## config.mk

```make
export PLATFORM = ihp-sg13g2
export DESIGN_NAME = layer_feeder
export DESIGN_NICKNAME = d
export VERILOG_FILES = /design/src/rtl/layer_feeder.sv
export SDC_FILE = /design/constraint.sdc
export NUM_CORES = 1
export LEC_CHECK = 0
export BUFFER_PORTS_ARGS = -buffer_cell sg13g2_buf_2
export CORE_UTILIZATION = 45
export CTS_CLUSTER_DIAMETER = 120
export CTS_CLUSTER_SIZE = 8
export DETAILED_ROUTE_END_ITERATION = 10
export PLACE_DENSITY = 0.67
export SLEW_MARGIN = 20
export SYNTH_ARGS = -nofsm -noshare
export SYNTH_HDL_FRONTEND = slang
export SYNTH_SLANG_ARGS = --single-unit
```

## constraint.sdc

```tcl
create_clock -name clock -period 4.1 [get_ports clock]
set_input_delay 0.41 -clock clock [delete_from_list [all_inputs] [get_ports clock]]
set_output_delay 0.41 -clock clock [all_outputs]
set_load 0.02 [all_outputs]
```

## src/rtl/layer_feeder.sv

```systemverilog
// rtl/layer_feeder.sv - time-multiplexes one input vector across NEURONS weight pairs on a single Neuron
// Collects one spike bit per neuron and presents the spike vector plus its popcount.
module layer_feeder #(
  parameter int NEURONS = 4,
  parameter int WIDTH   = 16
) (
  input  logic                         clock,
  input  logic                         reset,
  input  logic                         in_valid,
  output logic                         in_ready,
  input  logic [WIDTH-1:0]             in_data_0,
  input  logic [WIDTH-1:0]             in_data_1,
  input  logic                         w_we,
  input  logic [$clog2(NEURONS)-1:0]   w_addr,
  input  logic [WIDTH-1:0]             w_data_0,
  input  logic [WIDTH-1:0]             w_data_1,
  output logic [WIDTH-1:0]             nrn_in_0,
  output logic [WIDTH-1:0]             nrn_in_1,
  output logic [WIDTH-1:0]             nrn_w_0,
  output logic [WIDTH-1:0]             nrn_w_1,
  input  logic [WIDTH-1:0]             nrn_out,
  output logic                         out_valid,
  input  logic                         out_ready,
  output logic [NEURONS-1:0]           out_spikes,
  output logic [$clog2(NEURONS+1)-1:0] out_count,
  output logic                         w_err
);

  localparam int AW = $clog2(NEURONS);
  localparam int CW = $clog2(NEURONS + 1);

  typedef enum logic [1:0] {IDLE, RUN, DONE} state_t;

  state_t             state;
  logic [AW-1:0]      idx;
  logic [WIDTH-1:0]   in_lat_0, in_lat_1;
  logic [WIDTH-1:0]   w_mem_0 [NEURONS];
  logic [WIDTH-1:0]   w_mem_1 [NEURONS];
  logic [NEURONS-1:0] spikes_next;
  logic [CW-1:0]      count_next;
  logic               fire;
  logic               addr_ok;

  assign in_ready = (state == IDLE) && reset;
  assign addr_ok  = (32'(w_addr) < 32'(NEURONS));

  // Strictly positive in signed terms: sign bit clear and nonzero.
  assign fire = !nrn_out[WIDTH-1] && (nrn_out != '0);

  assign nrn_in_0 = (state == RUN) ? in_lat_0     : '0;
  assign nrn_in_1 = (state == RUN) ? in_lat_1     : '0;
  assign nrn_w_0  = (state == RUN) ? w_mem_0[idx] : '0;
  assign nrn_w_1  = (state == RUN) ? w_mem_1[idx] : '0;

  // Popcount includes the bit being captured this cycle so count lands with the last spike.
  always_comb begin
    spikes_next      = out_spikes;
    spikes_next[idx] = fire;
    count_next       = '0;
    for (int i = 0; i < NEURONS; i++) begin
      count_next = count_next + CW'(spikes_next[i]);
    end
  end

  always_ff @(posedge clock) begin
    if (!reset) begin
      state      <= IDLE;
      idx        <= '0;
      in_lat_0   <= '0;
      in_lat_1   <= '0;
      out_spikes <= '0;
      out_count  <= '0;
      out_valid  <= 1'b0;
      w_err      <= 1'b0;
      for (int i = 0; i < NEURONS; i++) begin
        w_mem_0[i] <= '0;
        w_mem_1[i] <= '0;
      end
    end else begin
      if (w_we) begin
        if (state == RUN) begin
          w_err <= 1'b1;
        end else if (addr_ok) begin
          w_mem_0[w_addr] <= w_data_0;
          w_mem_1[w_addr] <= w_data_1;
        end
      end
      case (state)
        IDLE: begin
          if (in_valid) begin
            in_lat_0 <= in_data_0;
            in_lat_1 <= in_data_1;
            idx      <= '0;
            state    <= RUN;
          end
        end
        RUN: begin
          out_spikes <= spikes_next;
          if (idx == AW'(NEURONS - 1)) begin
            out_count <= count_next;
            out_valid <= 1'b1;
            state     <= DONE;
          end else begin
            idx <= idx + AW'(1);
          end
        end
        DONE: begin
          if (out_ready) begin
            out_valid <= 1'b0;
            state     <= IDLE;
          end
        end
        default: state <= IDLE;
      endcase
    end
  end

endmodule

```

After elaboration in Yosys (flattened, before gate mapping)

Memory sizes are Yosys's and may differ from the RTL's. A register that Yosys moved wholly into a read port is not among the register bits.
Index checks and enable logic that the tools add are counted.

Equal/unequal tests: 7
Reductions and logical operators: 16
Magnitude comparators: 2
Add/sub/neg operators: 4
Multiplexer cells: 32

Operator list:

| operator              | number |
|---|---|
| $mux W16              | 6 |
| $reduce_or A16 Y1     | 2 |
| $mux W2               | 11 |
| $reduce_bool A16 Y1   | 1 |
| $mux W1               | 10 |
| $reduce_and A3 Y1     | 3 |
| $ne A2 B2 Y1 const B  | 3 |
| $pmux W2 S3           | 1 |
| $reduce_and A2 Y1     | 3 |
| $bwmux W4             | 1 |
| $eq A2 B2 Y1 const B  | 2 |
| $pmux W2 S2           | 1 |
| $reduce_bool A2 Y1    | 2 |
| $add A2 B1 Y3         | 1 |
| $add A3 B1 Y3         | 1 |
| $logic_and A1 B1 Y1   | 3 |
| $lt A2 B3 Y1 const B  | 1 |
| $add A1 B1 Y2         | 1 |
| $add A2 B1 Y2 const B | 1 |
| $demux W1 S2          | 1 |
| $eq A2 B1 Y1 const B  | 1 |
| $ge A2 B1 Y1 const B  | 1 |
| $logic_not A2 Y1      | 1 |
| $ne A2 B1 Y1 const B  | 1 |
| other kinds (2)       | 2 |

Input port bits: 87
Register bits: 45
Output and inout bits: 74
Memories kept: 2
Bits in writable memories: 128
Logic and storage cells: 71

Memory list:

| name    | depth | bits a word | rd ports | clocked after Yosys merged registers in | write ports | line | RTL |
|---|---|---|---|---|---|---|---|
| w_mem_0 | 4     | 16          | 1        | 1                                       | 4           | 37   | `logic [WIDTH-1:0] w_mem_0 [NEURONS];` |
| w_mem_1 | 4     | 16          | 1        | 1                                       | 4           | 38   | `logic [WIDTH-1:0] w_mem_1 [NEURONS];` |

Longest topological paths before layout

Gate-level depths: netlist of run 1.

Word-level depth: 8
Gate-level depth with buffers: 10
Depth with buffers taken out: 8

Worst setup path after synthesis of run 1

No wires, ideal clock.

Path kind: in2reg
Start point: input nrn_out[12]
End point: register out_count[0]
Data required time: 3983 ps
Path slack: 2496 ps
Arrival time: 1486 ps
Library setup time: 117 ps
Stages on the path: 9
Path through: nor4_2 > nand4_1 > buf_4 > nor2b_2 > mux2_2 > nor3_2 > nor4_2 > mux2_1 > and3_1

Longest elaborated chain between the ends: 6

Ends and longest elaborated chain:

| element                 | line | RTL |
|---|---|---|
| start: declaration      | 21   | `input logic [WIDTH-1:0] nrn_out,` |
| $reduce_bool A16 Y1 (*) | 48   | `assign fire = !nrn_out[WIDTH-1] && (nrn_out != '0);` |
| $logic_and A1 B1 Y1 (*) | 48   |  |
| $bwmux W4 (*)           | 58   | `spikes_next[idx] = fire;` |
| $add A1 B1 Y2           | 61   | `count_next = count_next + CW'(spikes_next[i]);` |
| $add A2 B1 Y3           | 61   |  |
| $add A3 B1 Y3 (*)       | 61   |  |
| end signal: assignment  | 100  | `out_count <= count_next;` |
| end: declaration        | 25   | `output logic [$clog2(NEURONS+1)-1:0] out_count,` |

Every way passes the cells marked *; elsewhere a longest branch is shown, timed or not.
A chain may end at the register's enable or synchronous reset.

==> results of run 1 <==
==> final cells by class <==
type	count	share of cell area, %
Multi-Input combinational cell	638	31.9
Clock inverter	15	0.405
Timing Repair Buffer	259	10.8
Sequential cell	175	42.5
Tie cell	175	6.29
Inverter	28	0.755
Clock buffer	49	7.45
==> cell usage in the layout, fill, tap and decap left out, drive strengths merged, types with 6 or more instances in the layout <==
cell    count
a21oi      43
a22oi      26
and2       69
buf       308
dfrbpq    175
inv        43
mux4       32
nand2     255
nand2b     10
nand3      41
nor2       13
nor2b       7
nor4        6
o21ai     111
tiehi     175
==> stage by stage <==
stage,hold slack (ns),utilization (%),worst slack [ns],cells
after global routing,0.180,58.1,1.53,1339
after floorplan,0.262,-,2.50,1100
final,0.212,58.1,1.67,1339
after CTS,0.188,58.1,1.63,1339
after detailed placement,0.286,53.5,2.03,1275
after global placement,0.270,53.5,2.10,1275
==> registers in the layout (all words and copies together) (netlist names), named ones only <==
register    count
idx             2
in_lat_0       16
in_lat_1       16
out_count       3
out_spikes      4
out_valid       1
state           2
w_err           1
w_mem_0        64
w_mem_1        64
==> path summary, 6_finish.rpt <==
kind | cells past startpoint | startpoint | end
setup reg to reg | 10 | state[1] | w_mem_0[2][13]
hold / removal | 3 | in_data_0[8] | in_lat_0[8]
setup / recovery | 5 | flip-flop | nrn_w_1[12]
hold reg to reg | 2 | w_mem_0[0][10] | w_mem_0[0][10]
==> critical path: cells and delay by family, from the launching register on <==
kind	cells	cell delay, ns
and+or+nand+nor	1	0.09
muxes	1	0.33
buffers and inverters	3	0.89
DFF	1	0.33
==> cell families (layout without fill, tap and decap cells) <==
family | Yosys count | in the layout
AOI/OAI and AO/OA | 183 | 183
buffers and inverters | 112 | 351
other | 1 | 175
muxes | 35 | 35
DFF | 175 | 175
and+or+nand+nor | 420 | 420
==> report_power, final <==
group / internal [mW] / switching, mW
registers: 2.40 / 0.0261
logic: 0.124 / 0.156
clock network: 1.17 / 0.559
==> layer usage <==
metal | global-route usage [%] | vias up | part of all wire (%)
Metal2 | 21.0 | 3219 | 52
Metal1 | - | 3930 | -
Metal4 | 0.150 | 0 | 2.0
Metal5 | 0 | - | 0
Metal3 | 14.3 | 76 | 46
==> impl_metrics.tcl, run 1 <==
set metrics [dict create \
    synth_area_leaders "dfrbpq_1 54%, nand2_1 12%, mux4_1 7.7%, o21ai_1 6.3%, and2_1 3.9%" \
    antennaDiodeCount 0 \
    powerDensity_nw_per_um2 220 \
    area_growth_pct 26.7 \
    clkTransAtPathRegs_ns 0.03 \
    crit_path_start_kind "flip-flop" \
    synth_xor_area_share_pct 0 \
    cp_slowest_cell "buf_1" \
    vias 7225 \
    die_x_um 223 \
    clk_path_buf_depth 3 \
    drv_cap 0 \
    regArea_um2 8570 \
    hold_class "input port to flip-flop" \
    cts_resized 0 \
    start_util_pct 45.8 \
    setup.worst_path.class "flip-flop to output pin" \
    p_leak_nw 1010 \
    drtAntennaViolNets 0 \
    post-route-period-util_pct 59.3 \
    drive_above_1_share_pct 16.3 \
    end_kind "output pin" \
    worstMarginPinSlew_ns 0.451 \
    wl_per_cell_um 24.2 \
    grtUsageTotal_pct 8.70 \
    yosys_warnings 1 \
    postSynthCellCount 926 \
    synth_compound_area_share_pct 10.8 \
    route.metal4.wl_um 660 \
    rrSetupSlack_ns 2.25 \
    drv_fanout 1 \
    routed_wl_um 32400 \
    nNetsFinal 1413 \
    max_slew_margin_pct 82.0 \
    fin_area_um2 20200 \
    fill_cells 1898 \
    worstPathArrival_ns 2.02 \
    total_power_mw 4.43 \
    cts_root_buf "buf_8" \
    synth_comb_area_leader "simple AND/OR/NAND/NOR gates" \
    drt_iter0_drc 359 \
    peakVddDrop_mv 7.30 \
    fmaxAchievable_ghz 0.411 \
    tritoncts "done" \
    synth_area_per_cell_um2 17.2 \
    synth_most_common_cell "nand2_1" \
    crit_path_max_fanout 8 \
    cp_cell_sequence "buf_1 -> buf_1 -> mux4_1 -> and2_1 -> buf_2" \
    slew_viol_final 0 \
    yosys.area.top_type "dfrbpq_1" \
    grt-ovfl-total 0 \
    core_um2 34800 \
    cts_setup_buffers 0 \
    cts.hold.buffers_added 0 \
    final-hold-violation-count 0 \
    required_ns 3.69 \
    cts_sinks 175 \
    drtPass1Iterations 4 \
    yosys.area_share.simple_pct 21.6 \
    rsz0062_at_grt "no" \
    mappedNetlistArea_um2 15900 \
    gp_congestion 0.492 \
    hpwl_um 25600 \
    grt_max_degree 17 \
    synthFlopType "dfrbpq_1" \
    die_area_um2 49800 \
    grt_pass1_wl_um 50500 \
    path_common_cell "buf_1" \
    synth_cell_types 34 \
    ioPinCount 161 \
    via_per_inst 5.40 \
    die_h_um 223 \
    metal2_length_um 17000 \
    row_count 49 \
    numCtsBuffers 49 \
    drc 0 \
    clock-skew-final_ns 0.00383 \
    finalSetupTns_ns 0 \
    outcome "finished with violations" \
    port_buffers 160 \
    synthMuxAreaShare_pct 8.01 \
    grt_pass1_vias 7700 \
    period_needed_ns 2.43 \
    slowest_delay_ns 0.40 \
    tap_cells 0 \
    finalSetupViolCount 0 \
    metal3WireLength_um 14800 \
    ys_seq_area_share_pct 53.8 \
    multi_input_area_um2 6430 \
    cts_max_level 5 \
    antenna_found_initial 0 \
    placed_area_um2 18600 \
    ys_ff_latch 175 \
    synth_common_cells "255 x nand2_1, 175 x dfrbpq_1, 111 x o21ai_1" \
    yosysTopAreaCellShare_pct 53.8 \
    insertion_delay_ns 0.37 \
    violations "fanout limit" \
]
Power figures use the tool's default switching activity.
==> inputs of run 2 (changes only) <==
- ABC_AREA: default -> 1
- PLACE_DENSITY: 0.67 -> 0.7
- clock period: 4.1 -> 2 ns (I/O delays scaled with it)
==> impl_metrics.tcl, run 2 <==
set metrics [dict create \
    outcome "finished with violations" \
    violations "fanout limit" \
    synthFlopType "dfrbpq_1" \
    nNetsFinal 1504 \
    drtPass1Iterations 5 \
    tritoncts "done" \
    gp_congestion 0.498 \
    fill_cells 1865 \
    via_per_inst 5.24 \
    clk_path_buf_depth 3 \
    max_slew_margin_pct 87.7 \
    setup_ws_ns 0.194 \
    row_count 48 \
    fin_area_um2 20100 \
    worstMarginPinSlew_ns 0.308 \
    clkTransAtPathRegs_ns 0.03 \
    synth_common_cells "193 x o21ai_1, 175 x dfrbpq_1, 117 x a21oi_1" \
    place_inst 1365 \
    layout_common_cells "193 x o21ai_1, 175 x dfrbpq_1, 175 x tiehi, 165 x buf_2, 126 x inv_1" \
    post-route-period-util_pct 90.3 \
    powerDensity_nw_per_um2 459 \
    crit_path_start_kind "flip-flop" \
    finalSetupViolCount 0 \
    finalSetupTns_ns 0 \
    worstPathArrival_ns 1.61 \
    postSynthCellCount 996 \
    setup.worst_path.class "flip-flop to output pin" \
    numCtsBuffers 49 \
    slew_viol_final 0 \
    rsz0062_at_grt "no" \
    die_area_um2 49100 \
    drc 0 \
    ys_seq_area_share_pct 54.8 \
    grtUsageTotal_pct 9.01 \
    ioPinCount 161 \
    synth_area_leaders "dfrbpq_1 55%, o21ai_1 11%, a21oi_1 6.8%, nand2_2 4.7%, inv_1 3.9%" \
    port_buffers 160 \
    placed_area_um2 18500 \
    metal3WireLength_um 14500 \
    fmaxAchievable_ghz 0.554 \
    vias 7496 \
    core_um2 33800 \
    hpwl_um 26200 \
    yosys_warnings 1 \
    drt_iter0_drc 368 \
    metal2_length_um 18000 \
    grt_max_degree 17 \
    drv_cap 0 \
    antenna_found_initial 0 \
    ys_ff_latch 175 \
    drtAntennaViolNets 0 \
    fin_util_pct 59.4 \
    insertion_delay_ns 0.37 \
    peakVddDrop_mv 10.6 \
    grt_pass1_vias 7886 \
    drv_fanout 1 \
    cts_resized 0 \
    end_kind "output pin" \
    cts_max_level 5 \
    p_leak_nw 962 \
    yosys.area.top_type "dfrbpq_1" \
    pre_cts_ws_ns 0.500 \
    synth_cell_types 27 \
    required_ns 1.80 \
    wl_per_cell_um 23.2 \
    reg_top3 "w_mem_0 x64, w_mem_1 x64" \
    period_needed_ns 1.81 \
    cts_sinks 175 \
    drive_above_1_share_pct 21.1 \
    antennaDiodeCount 0 \
    instances_no_fill 1430 \
    grt-ovfl-total 0 \
    mappedNetlistArea_um2 15700 \
    area_growth_pct 28.3 \
    hold_class "input port to flip-flop" \
    clock-skew-final_ns 0.00389 \
    final-hold-violation-count 0 \
    route.metal4.wl_um 647 \
    yosysTopAreaCellShare_pct 54.8 \
    final_common_cell "o21ai_1" \
    cts_setup_buffers 0 \
    synth_most_common_cell "o21ai_1" \
    routed_wl_um 33200 \
    die_x_um 222 \
    die_h_um 222 \
    crit_path_max_fanout 8 \
    start_util_pct 46.3 \
    synth_area_per_cell_um2 15.7 \
    grt_pass1_wl_um 51800 \
    cts_root_buf "buf_8" \
    tap_cells 0 \
]
[run 2: changes by cell type after synthesis, sizes merged, moves of 32 or more]
cell | before | now
nand2 | 255 | 146
inv | 28 | 115
o21ai | 111 | 193
a21oi | 43 | 118
and2 | 69 | 1
nand2b | 10 | 66
nor2 | 13 | 60
mux4 | 32 | 0
[run 2: cell families after synthesis]
logic type,count (synthesis),synth area share [%]
AO/OA/AOI/OAI,321,18.9
buffers and inverters,181,8.37
flip-flops,175,54.8
other,1,0.0464
AND/OR/NAND/NOR,318,18.0
[run 2: power by group]
group / switching, mW / internal (mW)
clock: 1.15 / 2.39
combinational: 0.453 / 0.236
sequential: 0.0493 / 4.94
total: 1.65 / 7.57
[run 2: final cells by class]
class / count / area [um2] / share of cell area [%]
multi-input combinational: 639 / 5770 / 28.7
clock inverter: 15 / 81.6 / 0.407
sequential: 175 / 8570 / 42.7
clock buffer: 49 / 1500 / 7.49
timing repair buffer: 262 / 2230 / 11.1
tie: 175 / 1270 / 6.33
inverter: 115 / 651 / 3.24
[run 2: per-layer routing]
metal | share of wire [%] | track usage [%]
Metal2 | 54 | 22.3
Metal3 | 44 | 14.5
Metal4 | 1.9 | 0
Metal5 | 0.11 | 0
[run 2: metrics by stage]
stage               hold slack (ns)  total power [mW]
floorplan                     0.265              5.46
global placement              0.271              5.70
detailed placement            0.277              5.72
CTS                         0.00112              9.27
global route                0.00419              9.52
finish                       0.0320              9.22
[run 2: worst paths after layout]
check                           cells after the start       endpoint   startpoint  slack, ns
worst max-delay path                                7     nrn_w_1[2]    flip-flop       0.19
worst min-delay path                                3  w_mem_1[3][0]  w_data_1[0]       0.03
worst max register to register                      8  w_mem_1[1][6]     state[1]       0.54
worst min register to register                      2          w_err        w_err       0.28
[run 2: worst max-delay path, cell delays in order, from the launching register on]
cell	delay, ns
dfrbpq_1	0.25
buf_1	0.18
buf_1	0.18
buf_1	0.20
o21ai_1	0.12
a21o_1	0.13
a21oi_1	0.07
buf_2	0.12
[run 2: timing repair]
item / 4_1_cts / 5_1_grt
hold endpoints to repair: 1 / 0
hold buffers: 1 / 0
setup endpoints to repair: 0 / 0
==> inputs of run 3 (changes only) <==
- ABC_AREA: 1 -> default
- CTS_CLUSTER_DIAMETER: 120 -> default
==> impl_metrics.tcl, run 3 (synthesized netlist as in run 1, its figures left out) <==
set metrics [dict create \
    setup_ws_ns 0.164 \
    hold_class "input port to flip-flop" \
    setup.worst_path.class "flip-flop to output pin" \
    start_util_pct 45.8 \
    outcome "finished with violations" \
    hpwl_um 25200 \
    nNetsFinal 1474 \
    ioPinCount 161 \
    slowest_delay_ns 0.37 \
    fill_cells 1797 \
    wl_per_cell_um 23.6 \
    drt_iter0_drc 359 \
    drc 0 \
    fin_util_pct 60.7 \
    r2r-start "state[1]" \
    worst-path-buf-inv 2 \
    total_power_mw 9.15 \
    antenna_found_initial 0 \
    die_area_um2 49800 \
    violations "fanout limit" \
    worstPathArrival_ns 1.64 \
    insertion_delay_ns 0.37 \
    fin_area_um2 21100 \
    crit_path_start_kind "flip-flop" \
    crit_path_max_fanout 8 \
    cp_cell_sequence "buf_1 -> mux4_1 -> and2_1 -> buf_2" \
    vias 7556 \
    critPathTopFamily "buffers and inverters" \
    end_kind "output pin" \
    drv_fanout 1 \
    clkTransAtPathRegs_ns 0.03 \
    grt_max_degree 17 \
    grtUsageTotal_pct 8.80 \
    powerDensity_nw_per_um2 433 \
    required_ns 1.80 \
    cts_sinks 175 \
    grt-ovfl-total 0 \
    holdWs_ns 0.0191 \
    fmaxAchievable_ghz 0.545 \
    tritoncts "done" \
    post-route-period-util_pct 91.8 \
    layout_common_cells "255 x nand2_1, 175 x dfrbpq_1, 175 x tiehi, 163 x buf_2, 111 x o21ai_1" \
    p_leak_nw 983 \
    drtPass1Iterations 4 \
    min-delay-start "in_data_0[0]" \
    rrSetupSlack_ns 0.39 \
    max_slew_margin_pct 85.7 \
    area_growth_pct 32.4 \
    final_common_cell "nand2_1" \
    r2r-end "w_mem_1[2][13]" \
    final-hold-violation-count 0 \
    pre_cts_ws_ns 0.296 \
    placed_area_um2 18700 \
    drtAntennaViolNets 0 \
    finalSetupTns_ns 0 \
    r2r_cells 8 \
    peakVddDrop_mv 5.88 \
    grt_pass1_vias 7948 \
    gp_congestion 0.499 \
    routed_wl_um 33000 \
    die_x_um 223 \
    drive_above_1_share_pct 15.9 \
    whs_path_depth 3 \
    clk_path_buf_depth 3 \
    tap_cells 0 \
    cp_slowest_cell "buf_1" \
    row_count 49 \
    worstMarginPinSlew_ns 0.358 \
    drv_cap 0 \
    grt_pass1_wl_um 51100 \
    period_needed_ns 1.84 \
    core_um2 34800 \
    rsz0062_at_grt "no" \
    reg_top3 "w_mem_0 x64, w_mem_1 x64" \
    cts_resized 0 \
    numCtsBuffers 49 \
    antennaDiodeCount 0 \
    finalSetupViolCount 0 \
    instances_no_fill 1400 \
    hold_path_end "in_lat_0[0]" \
    cts_root_buf "buf_8" \
    port_buffers 160 \
    place_inst 1285 \
    die_h_um 223 \
    cts_max_level 5 \
    via_per_inst 5.40 \
    slew_viol_final 0 \
    clock-skew-final_ns 0.00449 \
]
-- run 3: changes by cell type in the layout (fill, tap and decap cells not counted), moves of 7 or more --
cell / previous run / this run
a21o_1: 9 / 2
a21oi_1: 117 / 43
a22oi_1: 1 / 26
and2_1: 1 / 69
buf_1: 94 / 105
dlygate4sd3_1: 1 / 51
inv_1: 126 / 43
mux4_1: 0 / 32
nand2_1: 79 / 255
nand2_2: 67 / 0
nand2b_1: 66 / 9
nor2_1: 48 / 13
nor2_2: 12 / 0
o21ai_1: 193 / 111
-- run 3: how the worst max path moves through the flow --
stage          slack (ns)        start  cells past startpoint            to
2_1_floorplan        0.61  nrn_out[12]                      9  out_count[0]
3_3_place_gp         0.32  nrn_out[12]                      9  out_count[0]
3_5_place_dp         0.30  nrn_out[12]                      9  out_count[0]
4_1_cts              0.13    flip-flop                      4    nrn_w_0[0]
5_1_grt              0.04    flip-flop                      4   nrn_w_1[13]
6_report             0.16    flip-flop                      4   nrn_w_1[13]
-- run 3: worst register-to-register path: stages, from the launching register on --
cell and delay, ns:
dfrbpq_1 0.20, nand2b_1 0.11, and3_1 0.22, nor2b_1 0.18, and2_1 0.24, buf_4 0.18
buf_1 0.19, nand2_1 0.10, o21ai_1 0.05
-- run 3: layer usage --
layer | track usage, % | wire (um) | vias up
Metal4 | 0 | 682 | 0
Metal1 | - | - | 4040
Metal5 | 0 | 0 | -
Metal2 | 21.4 | 17100 | 3405
Metal3 | 14.5 | 15200 | 111
-- run 3: layout make-up --
| type | instances | area [um2] | share of cell area [%] |
|---|---|---|---|
| flip-flops and latches | 175 | 8570 | 40.6 |
| multi-input cells | 638 | 6430 | 30.5 |
| repair buffers | 320 | 3090 | 14.6 |
| clock buffers | 49 | 1500 | 7.13 |
| tie cells | 175 | 1270 | 6.02 |
| inverters | 28 | 152 | 0.722 |
| clock inverters | 15 | 81.6 | 0.387 |
-- run 3: what timing repair did --
action                    4_1_cts  5_1_grt
hold endpoints to repair       76        2
setup buffers                   0        0
hold buffers                   49        2
-- run 3: where the power goes --
part / total [mW] / internal, mW / switching [mW]
sequential: 4.97 / 4.92 / 0.0545
clock: 3.53 / 2.40 / 1.14
combinational: 0.640 / 0.310 / 0.329
